$ cat config.mk
export PLATFORM = asap7
export DESIGN_NAME = ssb_bus_arbiter_flat
export DESIGN_NICKNAME = d
export VERILOG_FILES = /design/src/rtl/ssb_bus_arbiter_if.sv /design/src/rtl/ssb_bus_arbiter.sv /design/src/flat_wrapper.sv
export SDC_FILE = /design/constraint.sdc
export NUM_CORES = 1
export LEC_CHECK = 0
export ABC_AREA = 0
export BUFFER_PORTS_ARGS = -buffer_cell BUFx2_ASAP7_75t_R
export CORE_AREA = 1 1 12.4 12.6
export CORNER = BC
export DETAILED_ROUTE_END_ITERATION = 10
export DIE_AREA = 0 0 13.4 13.6
export PLACE_DENSITY = 0.79
export SYNTH_ARGS = -nofsm -noshare
export SYNTH_HDL_FRONTEND = slang
export SYNTH_SLANG_ARGS = --single-unit
$ cat constraint.sdc
# times in ps, capacitances in fF
create_clock -name clk_sys_i -period 650 [get_ports clk_sys_i]
set_input_delay 195 -clock clk_sys_i [delete_from_list [all_inputs] [get_ports clk_sys_i]]
set_output_delay 195 -clock clk_sys_i [all_outputs]
set_load 0.5 [all_outputs]
$ cat src/rtl/ssb_bus_arbiter_if.sv
// Host/device bundle for the shared system bus arbiter.
// The master side is the hosts plus devices; the slave side is the arbiter.
interface ssb_bus_arbiter_if;
    logic [2:0]  host_req_i;
    logic [2:0]  host_gnt_o;
    logic [2:0]  host_rvalid_o;
    logic [2:0]  host_err_o;
    logic [95:0] host_addr_i;
    logic [2:0]  host_we_i;
    logic [11:0] host_be_i;
    logic [95:0] host_wdata_i;
    logic [31:0] host_rdata_o;
    logic [1:0]  dev_req_o;
    logic [31:0] dev_addr_o;
    logic        dev_we_o;
    logic [3:0]  dev_be_o;
    logic [31:0] dev_wdata_o;
    logic [63:0] dev_rdata_i;

    modport master (
        output host_req_i, host_addr_i, host_we_i,
        output host_be_i, host_wdata_i, dev_rdata_i,
        input  host_gnt_o, host_rvalid_o, host_err_o,
        input  host_rdata_o, dev_req_o, dev_addr_o,
        input  dev_we_o, dev_be_o, dev_wdata_o
    );

    modport slave (
        input  host_req_i, host_addr_i, host_we_i,
        input  host_be_i, host_wdata_i, dev_rdata_i,
        output host_gnt_o, host_rvalid_o, host_err_o,
        output host_rdata_o, dev_req_o, dev_addr_o,
        output dev_we_o, dev_be_o, dev_wdata_o
    );
endinterface

$ cat src/rtl/ssb_bus_arbiter.sv
// Three-host bus arbiter with age promotion, SRAM/debug decode
// and a one-cycle registered response path.
module ssb_bus_arbiter #(
    parameter logic [31:0] SramStart = 32'h0000_0000,
    parameter logic [31:0] SramMask  = 32'h0000_FFFF,
    parameter logic [31:0] DbgStart  = 32'h1A11_0000,
    parameter logic [31:0] DbgMask   = 32'h0000_FFFF,
    parameter int unsigned MaxWait   = 8
) (
    input  logic             clk_sys_i,
    input  logic             rst_sys_i,
    ssb_bus_arbiter_if.slave bus
);
    localparam logic [7:0] WaitMax = 8'(MaxWait);

    logic [7:0]  r_wait [3];
    logic [2:0]  r_resp_host;
    logic        r_resp_dev;
    logic        r_resp_err;
    logic        r_resp_we;

    logic [2:0]  w_prom;
    logic [2:0]  w_cand;
    logic [2:0]  w_gnt;
    logic        w_any;
    logic [31:0] w_addr;
    logic [31:0] w_wdata;
    logic [3:0]  w_be;
    logic        w_we;
    logic        w_sram_hit;
    logic        w_dbg_hit;
    logic        w_err;
    logic [31:0] w_rdata_sel;

    // Promoted hosts take over the candidate set; lowest index wins.
    always_comb begin
        w_prom = '0;
        for (int h = 0; h < 3; h++) begin
            w_prom[h] = bus.host_req_i[h] && (r_wait[h] == WaitMax);
        end
        w_cand = (|w_prom) ? w_prom : bus.host_req_i;
        w_gnt  = rst_sys_i ? 3'b000 : (w_cand & (~w_cand + 3'd1));
    end

    assign w_any = |w_gnt;

    always_comb begin
        w_addr  = '0;
        w_wdata = '0;
        w_be    = '0;
        w_we    = 1'b0;
        unique case (1'b1)
            w_gnt[0]: begin
                w_addr  = bus.host_addr_i[31:0];
                w_wdata = bus.host_wdata_i[31:0];
                w_be    = bus.host_be_i[3:0];
                w_we    = bus.host_we_i[0];
            end
            w_gnt[1]: begin
                w_addr  = bus.host_addr_i[63:32];
                w_wdata = bus.host_wdata_i[63:32];
                w_be    = bus.host_be_i[7:4];
                w_we    = 1'b0;
            end
            w_gnt[2]: begin
                w_addr  = bus.host_addr_i[95:64];
                w_wdata = bus.host_wdata_i[95:64];
                w_be    = bus.host_be_i[11:8];
                w_we    = bus.host_we_i[2];
            end
            default: ;
        endcase
    end

    assign w_sram_hit = w_any && ((w_addr & ~SramMask) == SramStart);
    assign w_dbg_hit  = w_any && ((w_addr & ~DbgMask) == DbgStart);
    assign w_err      = w_any && !w_sram_hit && !w_dbg_hit;

    // Overlapping windows are a configuration error.
    always_comb begin
        assert (!(w_sram_hit && w_dbg_hit));
    end

    assign bus.host_gnt_o  = w_gnt;
    assign bus.dev_req_o   = {w_dbg_hit & ~w_sram_hit, w_sram_hit};
    assign bus.dev_addr_o  = w_addr;
    assign bus.dev_we_o    = w_we;
    assign bus.dev_be_o    = w_be;
    assign bus.dev_wdata_o = w_wdata;

    always_ff @(posedge clk_sys_i or posedge rst_sys_i) begin
        if (rst_sys_i) begin
            for (int h = 0; h < 3; h++) begin
                r_wait[h] <= '0;
            end
        end else begin
            for (int h = 0; h < 3; h++) begin
                if (!bus.host_req_i[h] || w_gnt[h]) begin
                    r_wait[h] <= '0;
                end else if (r_wait[h] != WaitMax) begin
                    r_wait[h] <= r_wait[h] + 8'd1;
                end
            end
        end
    end

    always_ff @(posedge clk_sys_i or posedge rst_sys_i) begin
        if (rst_sys_i) begin
            r_resp_host <= '0;
            r_resp_dev  <= 1'b0;
            r_resp_err  <= 1'b0;
            r_resp_we   <= 1'b0;
        end else begin
            r_resp_host <= w_gnt;
            r_resp_dev  <= w_dbg_hit & ~w_sram_hit;
            r_resp_err  <= w_err;
            r_resp_we   <= w_we;
        end
    end

    assign w_rdata_sel = r_resp_dev ? bus.dev_rdata_i[63:32]
                                    : bus.dev_rdata_i[31:0];

    assign bus.host_rvalid_o = r_resp_host;
    assign bus.host_err_o    = r_resp_err ? r_resp_host : 3'b000;
    assign bus.host_rdata_o  =
        (|r_resp_host && !r_resp_err && !r_resp_we) ? w_rdata_sel : '0;
endmodule

$ cat src/flat_wrapper.sv
// flat-port wrapper written by rule: the top's interface ports become plain ports
module ssb_bus_arbiter_flat 
#(
    parameter logic [31:0] SramStart = 32'h0000_0000,
    parameter logic [31:0] SramMask  = 32'h0000_FFFF,
    parameter logic [31:0] DbgStart  = 32'h1A11_0000,
    parameter logic [31:0] DbgMask   = 32'h0000_FFFF,
    parameter int unsigned MaxWait   = 8
)
  (clk_sys_i, rst_sys_i, bus_host_req_i, bus_host_addr_i, bus_host_we_i, bus_host_be_i, bus_host_wdata_i, bus_dev_rdata_i, bus_host_gnt_o, bus_host_rvalid_o, bus_host_err_o, bus_host_rdata_o, bus_dev_req_o, bus_dev_addr_o, bus_dev_we_o, bus_dev_be_o, bus_dev_wdata_o);
  ssb_bus_arbiter_if bus_i ();
  input  logic clk_sys_i;
  input  logic rst_sys_i;
  input wire logic [$bits(bus_i.host_req_i)-1:0] bus_host_req_i;
  input wire logic [$bits(bus_i.host_addr_i)-1:0] bus_host_addr_i;
  input wire logic [$bits(bus_i.host_we_i)-1:0] bus_host_we_i;
  input wire logic [$bits(bus_i.host_be_i)-1:0] bus_host_be_i;
  input wire logic [$bits(bus_i.host_wdata_i)-1:0] bus_host_wdata_i;
  input wire logic [$bits(bus_i.dev_rdata_i)-1:0] bus_dev_rdata_i;
  output wire logic [$bits(bus_i.host_gnt_o)-1:0] bus_host_gnt_o;
  output wire logic [$bits(bus_i.host_rvalid_o)-1:0] bus_host_rvalid_o;
  output wire logic [$bits(bus_i.host_err_o)-1:0] bus_host_err_o;
  output wire logic [$bits(bus_i.host_rdata_o)-1:0] bus_host_rdata_o;
  output wire logic [$bits(bus_i.dev_req_o)-1:0] bus_dev_req_o;
  output wire logic [$bits(bus_i.dev_addr_o)-1:0] bus_dev_addr_o;
  output wire logic [$bits(bus_i.dev_we_o)-1:0] bus_dev_we_o;
  output wire logic [$bits(bus_i.dev_be_o)-1:0] bus_dev_be_o;
  output wire logic [$bits(bus_i.dev_wdata_o)-1:0] bus_dev_wdata_o;
  assign bus_i.host_req_i = bus_host_req_i;
  assign bus_i.host_addr_i = bus_host_addr_i;
  assign bus_i.host_we_i = bus_host_we_i;
  assign bus_i.host_be_i = bus_host_be_i;
  assign bus_i.host_wdata_i = bus_host_wdata_i;
  assign bus_i.dev_rdata_i = bus_dev_rdata_i;
  assign bus_host_gnt_o = bus_i.host_gnt_o;
  assign bus_host_rvalid_o = bus_i.host_rvalid_o;
  assign bus_host_err_o = bus_i.host_err_o;
  assign bus_host_rdata_o = bus_i.host_rdata_o;
  assign bus_dev_req_o = bus_i.dev_req_o;
  assign bus_dev_addr_o = bus_i.dev_addr_o;
  assign bus_dev_we_o = bus_i.dev_we_o;
  assign bus_dev_be_o = bus_i.dev_be_o;
  assign bus_dev_wdata_o = bus_i.dev_wdata_o;
  ssb_bus_arbiter #(.SramStart(SramStart), .SramMask(SramMask), .DbgStart(DbgStart), .DbgMask(DbgMask), .MaxWait(MaxWait)) u_core (.clk_sys_i(clk_sys_i), .rst_sys_i(rst_sys_i), .bus(bus_i));
endmodule
==> impl_metrics.env, run 1 <==
export IMPL_status="finished, final reports clean"
export IMPL_synth_avg_cell_area_um2=0.133
export IMPL_worst_r2r_setup_slack_ps=353
export IMPL_clk_pin_slew_ps=14
export IMPL_clock_latency_ps=40
export IMPL_clock_sinks=30
export IMPL_first_global_vias=5917
export IMPL_place_hpwl_um=1960
export IMPL_synth_seq_cells=30
export IMPL_period_share_pct=99.3
export IMPL_synth_cell_types=29
export IMPL_drc=0
export IMPL_cts_setup_buffers=0
export IMPL_cts_buffers_inserted=5
export IMPL_dr_pass1_iters=4
export IMPL_grt_pass1_wl_um=3170
export IMPL_maxCapViolations=0
export IMPL_grt_use_total_pct=14.2
export IMPL_slew_headroom_pct=42.5
export IMPL_initial_utilization_pct=35.2
export IMPL_critPathCaptureType="output pin"
export IMPL_fp_dieArea_um2=182
export IMPL_cts_max_path_buffers=2
export IMPL_r2r_end="u_core.r_resp_err$_DFF_PP0_"
export IMPL_syn2layout_area_growth_pct=68.9
export IMPL_grt_max_degree=48
export IMPL_cts_max_level=2
export IMPL_yosys_top_cells_area="AO222x2 26%, DFFASRHQNx1 25%, AND2x2 12%"
export IMPL_min_period_ps=645
export IMPL_p_leak_uw=0.0452
export IMPL_io_pins=388
export IMPL_hold_worst_slack_ps=52.3
export IMPL_fp_dieH_um=13.6
export IMPL_wire_per_inst_um=2.74
export IMPL_hold_start="u_core.r_wait[20]$_DFFE_PP0P_"
export IMPL_cts_tree="built"
export IMPL_startpoint_type="primary input"
export IMPL_rsz0062_at_grt="false"
export IMPL_synth_flop_cell="DFFASRHQNx1"
export IMPL_cts_resized=0
export IMPL_cp_max_fo=20
export IMPL_cts_hold_buf=0
export IMPL_nets=1017
export IMPL_tightest_slew_ps=184
export IMPL_power_density_mw_per_mm2=2780
export IMPL_worst_r2r_startpoint="u_core.r_wait[5]$_DFFE_PP0P_"
export IMPL_drive_above_1_share_pct=75.6
export IMPL_r2r_cells=9
export IMPL_yosys_area_top_type="AO222x2"
export IMPL_netlist_area_um2=45.3
export IMPL_netlist_instances=342
export IMPL_finalWeightedCongestion=0.702
export IMPL_antenna_left=0
export IMPL_rows=42
export IMPL_timing_final_hold_violations=0
export IMPL_synth_top_area_share_pct=26.2
export IMPL_vias=5945
export IMPL_irDropWorstVdd_mv=0.956
export IMPL_yosys_top_cells_count="68 x AO222x2, 64 x AND2x2, 33 x AO21x1"
export IMPL_finalWirelength_um=2260
export IMPL_min_path_cells=2
export IMPL_setup_viol=0
export IMPL_synth_most_common_cell="AO222x2"
export IMPL_via_per_inst=7.21
export IMPL_drv_slew=0
export IMPL_fp_dieW_um=13.4
export IMPL_ys_async_sr_fraction_pct=100
export IMPL_ys_warn_count=1
export IMPL_critPathKind="in -> out"
export IMPL_core_area_um2=129
export IMPL_hp_class="reg -> reg"
export IMPL_fillers=673
export IMPL_fmax_mhz=1550
export IMPL_io_buffer_count=386
export IMPL_ys_seq_area_share_pct=25.1
export IMPL_min_to="u_core.r_wait[20]$_DFFE_PP0P_"
export IMPL_overflow=0
export IMPL_crit_arrival_ps=450
export IMPL_finClkSkew_ps=2.39
export IMPL_dr_first_iter_drc_count=208
export IMPL_critPathRequiredTime_ps=455
export IMPL_cts_root_buf="BUFx4"
export IMPL_antenna_cells=0
export IMPL_final_setup_tns_ps=0
==> power by group <==
part	total [uW]	internal [uW]	switching [uW]
registers	47.0	44.2	2.84
logic	103	66.4	36.7
clock network	62.5	39.0	23.5
==> cells in the final DEF, fill, tap and decap left out, types with 9 or more instances in the layout <==
cell type      n
BUFx2        386
AO222x2       68
AND2x2        64
AO21x1        33
DFFASRHQNx1   30
TIEHIx1       30
AND4x1        21
INVx1         15
OR3x1         13
AND3x1        12
BUFx3         12
XOR2x2         9
NAND2x1        9
==> through the flow <==
| step | util (%) | power (uW) | cells | setup slack (ps) | instance area (um2) |
|---|---|---|---|---|---|
| final | 59.5 | 213 | 825 | 4.60 | 76.6 |
| after CTS | 59.4 | 212 | 825 | 8.08 | 76.4 |
| after detailed placement | 58.7 | 150 | 818 | 9.59 | 75.5 |
| after global routing | 59.5 | 218 | 825 | 1.96 | 76.6 |
| after floorplan | - | 94.3 | 371 | 14.5 | 46.6 |
| after global placement | 58.7 | 149 | 818 | 10.2 | 75.5 |
==> state kept, by name (all words and copies together), names as in the netlist <==
| register | flops |
|---|---|
| u_core.r_resp_we | 1 |
| u_core.r_wait | 24 |
| u_core.r_resp_err | 1 |
| u_core.bus.host_rvalid_o | 3 |
| u_core.r_resp_dev | 1 |
==> layout make-up <==
cell class	instances	area [um2]	area share, %
inverters	17	0.846	1.10
well taps	84	2.45	3.20
multi-input cells	258	30.2	39.4
clock buffers	7	0.977	1.28
repair buffers	399	29.5	38.5
flip-flops and latches	30	11.4	14.9
tie cells	30	1.31	1.71
==> layer usage <==
metal / share of wire [%] / wire length, um / track usage (%)
M7: 0.49 / 11 / 0.645
M6: 0 / 0 / 0
M5: 17 / 375 / 13.2
M4: 18 / 403 / 10.0
M3: 39 / 885 / 24.5
M2: 26 / 582 / 23.6
==> worst max-delay path by stage <==
stage                                 start               end  slack, ps  depth (start not counted)
final                     bus_host_req_i[2]  bus_dev_req_o[0]          5                         11
after floorplan           bus_host_req_i[2]  bus_dev_req_o[0]         15                         13
after CTS                 bus_host_req_i[2]  bus_dev_req_o[0]          8                         11
after global placement    bus_host_req_i[2]  bus_dev_req_o[0]         10                         11
after detailed placement  bus_host_req_i[2]  bus_dev_req_o[0]         10                         11
after global routing      bus_host_req_i[2]  bus_dev_req_o[0]          2                         11
==> critical path, stage by stage <==
cell and delay [ps]:
BUFx2 12, AND4x1 27, AND4x2 31, OR3x1 16, AO21x1 25, INVx6 14
BUFx3 24, AO222x2 35, OR5x1 37, AOI211x1 11, BUFx2 16
==> logic make-up after synthesis <==
group	Yosys count	synth area share (%)
simple gates	135	27.1
compound gates	114	36.1
buf+inv	53	8.43
flops	30	25.1
xor+xnor	9	3.18
other cells	1	0.0965
Note: power is estimated with default switching activity, not from simulation.
==> run 2, diff against run 1 <==
--- a/config.mk
+++ b/config.mk
@@ -9,6 +9,7 @@
 export BUFFER_PORTS_ARGS = -buffer_cell BUFx2_ASAP7_75t_R
 export CORE_AREA = 1 1 12.4 12.6
 export CORNER = BC
+export CTS_BUF_LIST = BUFx8_ASAP7_75t_R
 export DETAILED_ROUTE_END_ITERATION = 10
 export DIE_AREA = 0 0 13.4 13.6
 export PLACE_DENSITY = 0.79
==> impl_metrics.env, run 2 (synthesis results as in run 1) <==
export IMPL_wire_per_inst_um=2.73
export IMPL_fp_dieW_um=13.4
export IMPL_min_period_ps=643
export IMPL_cts_root_buf="BUFx8"
export IMPL_overflow=0
export IMPL_status="finished, final reports clean"
export IMPL_cts_max_level=2
export IMPL_worst_r2r_setup_slack_ps=356
export IMPL_fp_dieArea_um2=182
export IMPL_r2r_end="u_core.r_resp_err$_DFF_PP0_"
export IMPL_io_pins=388
export IMPL_m2_length_um=584
export IMPL_grt_max_degree=48
export IMPL_antenna_left=0
export IMPL_p_leak_uw=0.0451
export IMPL_crit_arrival_ps=448
export IMPL_via_per_inst=7.19
export IMPL_grt_pass1_wl_um=3160
export IMPL_largest_reg_flops=24
export IMPL_finClkSkew_ps=1.73
export IMPL_maxCapViolations=0
export IMPL_hp_class="reg -> reg"
export IMPL_grt_use_total_pct=14.2
export IMPL_drive_above_1_share_pct=75.6
export IMPL_final_setup_tns_ps=0
export IMPL_final_cell_mix="386 x BUFx2, 68 x AO222x2, 64 x AND2x2, 33 x AO21x1"
export IMPL_regMostFlops="u_core.r_wait"
export IMPL_cp_endpoint="bus_dev_req_o[0]"
export IMPL_cts_tree="built"
export IMPL_hold_worst_slack_ps=52.2
export IMPL_io_buffer_count=386
export IMPL_drc=0
export IMPL_m4_length_um=404
export IMPL_timing_final_hold_violations=0
export IMPL_irDropWorstVdd_mv=1.07
export IMPL_worst_r2r_startpoint="u_core.r_wait[5]$_DFFE_PP0P_"
export IMPL_finalWirelength_um=2260
export IMPL_slew_headroom_pct=41.7
export IMPL_cts_resized=0
export IMPL_period_share_pct=99.0
export IMPL_place_hpwl_um=1960
export IMPL_cts_buffers_inserted=5
export IMPL_initial_utilization_pct=35.2
export IMPL_tightest_slew_ps=187
export IMPL_dr_first_iter_drc_count=224
export IMPL_critPathCaptureType="output pin"
export IMPL_r2r_cells=9
export IMPL_antenna_cells=0
export IMPL_drv_slew=0
export IMPL_critPathRequiredTime_ps=455
export IMPL_cts_setup_buffers=0
export IMPL_stdcell_count=825
export IMPL_clock_latency_ps=35
export IMPL_power_density_mw_per_mm2=2750
export IMPL_fmax_mhz=1550
export IMPL_final_common_cell="BUFx2"
export IMPL_setup_viol=0
export IMPL_rsz0062_at_grt="false"
export IMPL_nets=1017
export IMPL_syn2layout_area_growth_pct=68.9
export IMPL_critPathKind="in -> out"
export IMPL_min_path_cells=2
export IMPL_placed_area_um2=75.5
export IMPL_rows=42
export IMPL_cp_max_fo=30
export IMPL_cts_hold_buf=0
export IMPL_startpoint_type="primary input"
export IMPL_core_area_um2=129
export IMPL_cts_max_path_buffers=2
export IMPL_power_uw=211
export IMPL_first_global_vias=5905
export IMPL_clock_sinks=30
export IMPL_crit_path_start="bus_host_req_i[2]"
export IMPL_fin_area_um2=76.6
export IMPL_clk_pin_slew_ps=10
export IMPL_finalWeightedCongestion=0.702
export IMPL_numPlacedInstances=818
export IMPL_fp_dieH_um=13.6
export IMPL_vias=5933
export IMPL_m3_length_um=878
export IMPL_dr_pass1_iters=4
-- run 2: worst max-delay path, cell delays in order --
cell      delay (ps)
BUFx2             12
AND4x1            27
AND4x2            31
OR3x1             15
AO21x2            18
INVx3             15
BUFx12f           23
AO222x2           35
OR5x1             37
AOI211x1          11
BUFx2             16
-- run 2: worst min-delay path by stage --
stage	from	end	slack, ps
after detailed placement	u_core.r_wait[12]$_DFFE_PP0P_	u_core.r_wait[12]$_DFFE_PP0P_	52
after global routing	u_core.r_wait[12]$_DFFE_PP0P_	u_core.r_wait[12]$_DFFE_PP0P_	53
final	u_core.r_wait[20]$_DFFE_PP0P_	u_core.r_wait[20]$_DFFE_PP0P_	52
after global placement	u_core.r_wait[12]$_DFFE_PP0P_	u_core.r_wait[12]$_DFFE_PP0P_	51
after CTS	u_core.r_wait[12]$_DFFE_PP0P_	u_core.r_wait[12]$_DFFE_PP0P_	52
after floorplan	u_core.r_wait[4]$_DFFE_PP0P_	u_core.r_wait[4]$_DFFE_PP0P_	49
-- run 2: report_power, final --
group	internal [uW]	switching (uW)
logic	66.4	36.6
clock network	35.7	24.5
registers	44.4	2.83
total	147	64.0
-- run 2: per-layer routing --
metal	track usage, %	up-vias	part of all wire [%]
M5	13.2	2	17
M7	0.645	-	0.49
M1	-	2139	-
M3	24.4	665	39
M2	23.5	2886	26
M6	0	2	0
M4	10.0	239	18
-- run 2: cell type report --
class / instances / area (um2)
Fill cell: 668 / 52.0
Multi-Input combinational cell: 258 / 30.2
Timing Repair Buffer: 399 / 29.5
Sequential cell: 30 / 11.4
Tap cell: 84 / 2.45
Tie cell: 30 / 1.31
Clock buffer: 5 / 0.875
Inverter: 17 / 0.846
Clock inverter: 2 / 0.117
-- run 2: through the flow --
step                      util [%]  setup slack [ps]
after CTS                     59.5              8.88
after detailed placement      58.7              9.59
after global placement        58.7              10.2
final                         59.5              6.53
after global routing          59.5              2.23
after floorplan                  -              14.5
==> run 3, diff against run 2 <==
--- a/config.mk
+++ b/config.mk
@@ -6,10 +6,11 @@
 export NUM_CORES = 1
 export LEC_CHECK = 0
 export ABC_AREA = 0
+export ABC_CLOCK_PERIOD_IN_PS = 650
 export BUFFER_PORTS_ARGS = -buffer_cell BUFx2_ASAP7_75t_R
 export CORE_AREA = 1 1 12.4 12.6
 export CORNER = BC
-export CTS_BUF_LIST = BUFx8_ASAP7_75t_R
+export CTS_BUF_LIST = BUFx4_ASAP7_75t_R BUFx8_ASAP7_75t_R
 export DETAILED_ROUTE_END_ITERATION = 10
 export DIE_AREA = 0 0 13.4 13.6
 export PLACE_DENSITY = 0.79
==> impl_metrics.env, run 3 (synthesis results as in run 1) <==
export IMPL_clk_pin_slew_ps=14
export IMPL_final_cell_mix="386 x BUFx2, 68 x AO222x2, 64 x AND2x2, 33 x AO21x1"
export IMPL_critPathRequiredTime_ps=455
export IMPL_critPathKind="in -> out"
export IMPL_power_density_mw_per_mm2=2530
export IMPL_multiInputGateArea_um2=30.2
export IMPL_io_pins=388
export IMPL_finClkSkew_ps=2.35
export IMPL_final_setup_tns_ps=0
export IMPL_core_area_um2=129
export IMPL_fmax_mhz=1550
export IMPL_cts_root_buf="BUFx4"
export IMPL_timing_final_hold_violations=0
export IMPL_clock_latency_ps=40
export IMPL_r2r_cells=9
export IMPL_grt_use_total_pct=14.2
export IMPL_maxCapViolations=0
export IMPL_period_share_pct=99.4
export IMPL_hold_start="u_core.r_wait[20]$_DFFE_PP0P_"
export IMPL_cts_setup_buffers=0
export IMPL_rows=42
export IMPL_dr_pass1_iters=4
export IMPL_grt_max_degree=48
export IMPL_antenna_cells=0
export IMPL_ff_latch_area_um2=11.4
export IMPL_io_buffer_count=386
export IMPL_syn2layout_area_growth_pct=68.1
export IMPL_setup_viol=0
export IMPL_wire_per_inst_um=2.73
export IMPL_cp_max_fo=30
export IMPL_r2r_end="u_core.r_resp_err$_DFF_PP0_"
export IMPL_worst_r2r_startpoint="u_core.r_wait[5]$_DFFE_PP0P_"
export IMPL_min_to="u_core.r_wait[20]$_DFFE_PP0P_"
export IMPL_fp_dieH_um=13.6
export IMPL_irDropWorstVdd_mv=0.869
export IMPL_fp_dieW_um=13.4
export IMPL_hp_class="reg -> reg"
export IMPL_startpoint_type="primary input"
export IMPL_initial_utilization_pct=35.2
export IMPL_cts_max_path_buffers=2
export IMPL_fillers=669
export IMPL_critPathCaptureType="output pin"
export IMPL_cts_buffers_inserted=5
export IMPL_cts_max_level=2
export IMPL_largest_reg_flops=24
export IMPL_rsz0062_at_grt="false"
export IMPL_setup_ws_ps=3.67
export IMPL_finish_utilization_pct=59.3
export IMPL_status="finished, final reports clean"
export IMPL_final_common_cell="BUFx2"
export IMPL_crit_arrival_ps=451
export IMPL_slew_headroom_pct=42.3
export IMPL_worst_r2r_setup_slack_ps=352
export IMPL_drive_above_1_share_pct=75.6
export IMPL_drc=0
export IMPL_finalWeightedCongestion=0.702
export IMPL_pre_cts_ws_ps=9.59
export IMPL_nets=1017
export IMPL_vias=5916
export IMPL_clock_sinks=30
export IMPL_min_period_ps=646
export IMPL_dr_first_iter_drc_count=199
export IMPL_antenna_left=0
export IMPL_overflow=0
export IMPL_first_global_vias=5915
export IMPL_tightest_slew_ps=185
export IMPL_grt_pass1_wl_um=3170
export IMPL_p_leak_uw=0.0448
export IMPL_via_per_inst=7.17
export IMPL_min_path_cells=2
export IMPL_place_hpwl_um=1960
export IMPL_fp_dieArea_um2=182
export IMPL_cts_tree="built"
export IMPL_drv_slew=0
export IMPL_finalWirelength_um=2250
export IMPL_regMostFlops="u_core.r_wait"
[run 3: what timing repair did]
| item | in CTS | in global routing |
|---|---|---|
| endpoints found under the setup margin | 0 | 1 |
| gates resized for setup | 0 | 1 |
| hold buffers | 0 | 0 |
[run 3: stage by stage]
stage	instances	hold WS [ps]	instance area, um2	total power, uW
4_1_cts	825	52.0	76.1	192
5_1_grt	825	53.2	76.2	199
2_1_floorplan	371	49.1	46.6	94.3
3_3_place_gp	818	50.9	75.5	149
3_5_place_dp	818	51.8	75.5	150
6_report	825	52.3	76.2	193
[run 3: area by class of cell]
class | count | area share [%]
multi-input cells | 258 | 39.6
clock buffers | 5 | 0.670
clock inverters | 2 | 0.153
inverters | 17 | 1.11
flip-flops and latches | 30 | 14.9
repair buffers | 399 | 38.6
well taps | 84 | 3.21
tie cells | 30 | 1.72
[run 3: how the worst max path moves through the flow]
stage                            startpoint          endpoint  depth (start not counted)
after floorplan           bus_host_req_i[2]  bus_dev_req_o[0]                         13
after global placement    bus_host_req_i[2]  bus_dev_req_o[0]                         11
after detailed placement  bus_host_req_i[2]  bus_dev_req_o[0]                         11
after CTS                 bus_host_req_i[2]  bus_dev_req_o[0]                         11
after global routing      bus_host_req_i[2]  bus_dev_req_o[0]                         11
final                     bus_host_req_i[2]  bus_dev_req_o[0]                         11
[run 3: power breakdown]
group | switching [uW] | leakage [uW] | internal (uW) | total, uW
Sequential | 2.84 | 0.00310 | 44.2 | 47.0
Combinational | 36.6 | 0.0412 | 66.4 | 103
Clock | 23.2 | 0.000446 | 19.4 | 42.5
[run 3: critical path: stages]
cell	delay (ps)
BUFx2	12
AND4x1	27
AND4x2	31
OR3x1	15
AO21x2	18
INVx3	16
BUFx12f	22
AO222x2	37
OR5x1	37
AOI211x1	12
BUFx2	16
[run 3: per-layer routing]
layer | routed length (um) | global-route usage (%) | up-vias
M1 | - | - | 2139
M6 | 0 | 0 | 2
M7 | 11 | 0.645 | -
M4 | 415 | 10.0 | 242
M5 | 378 | 13.2 | 2
M2 | 571 | 23.6 | 2860
M3 | 876 | 24.4 | 671
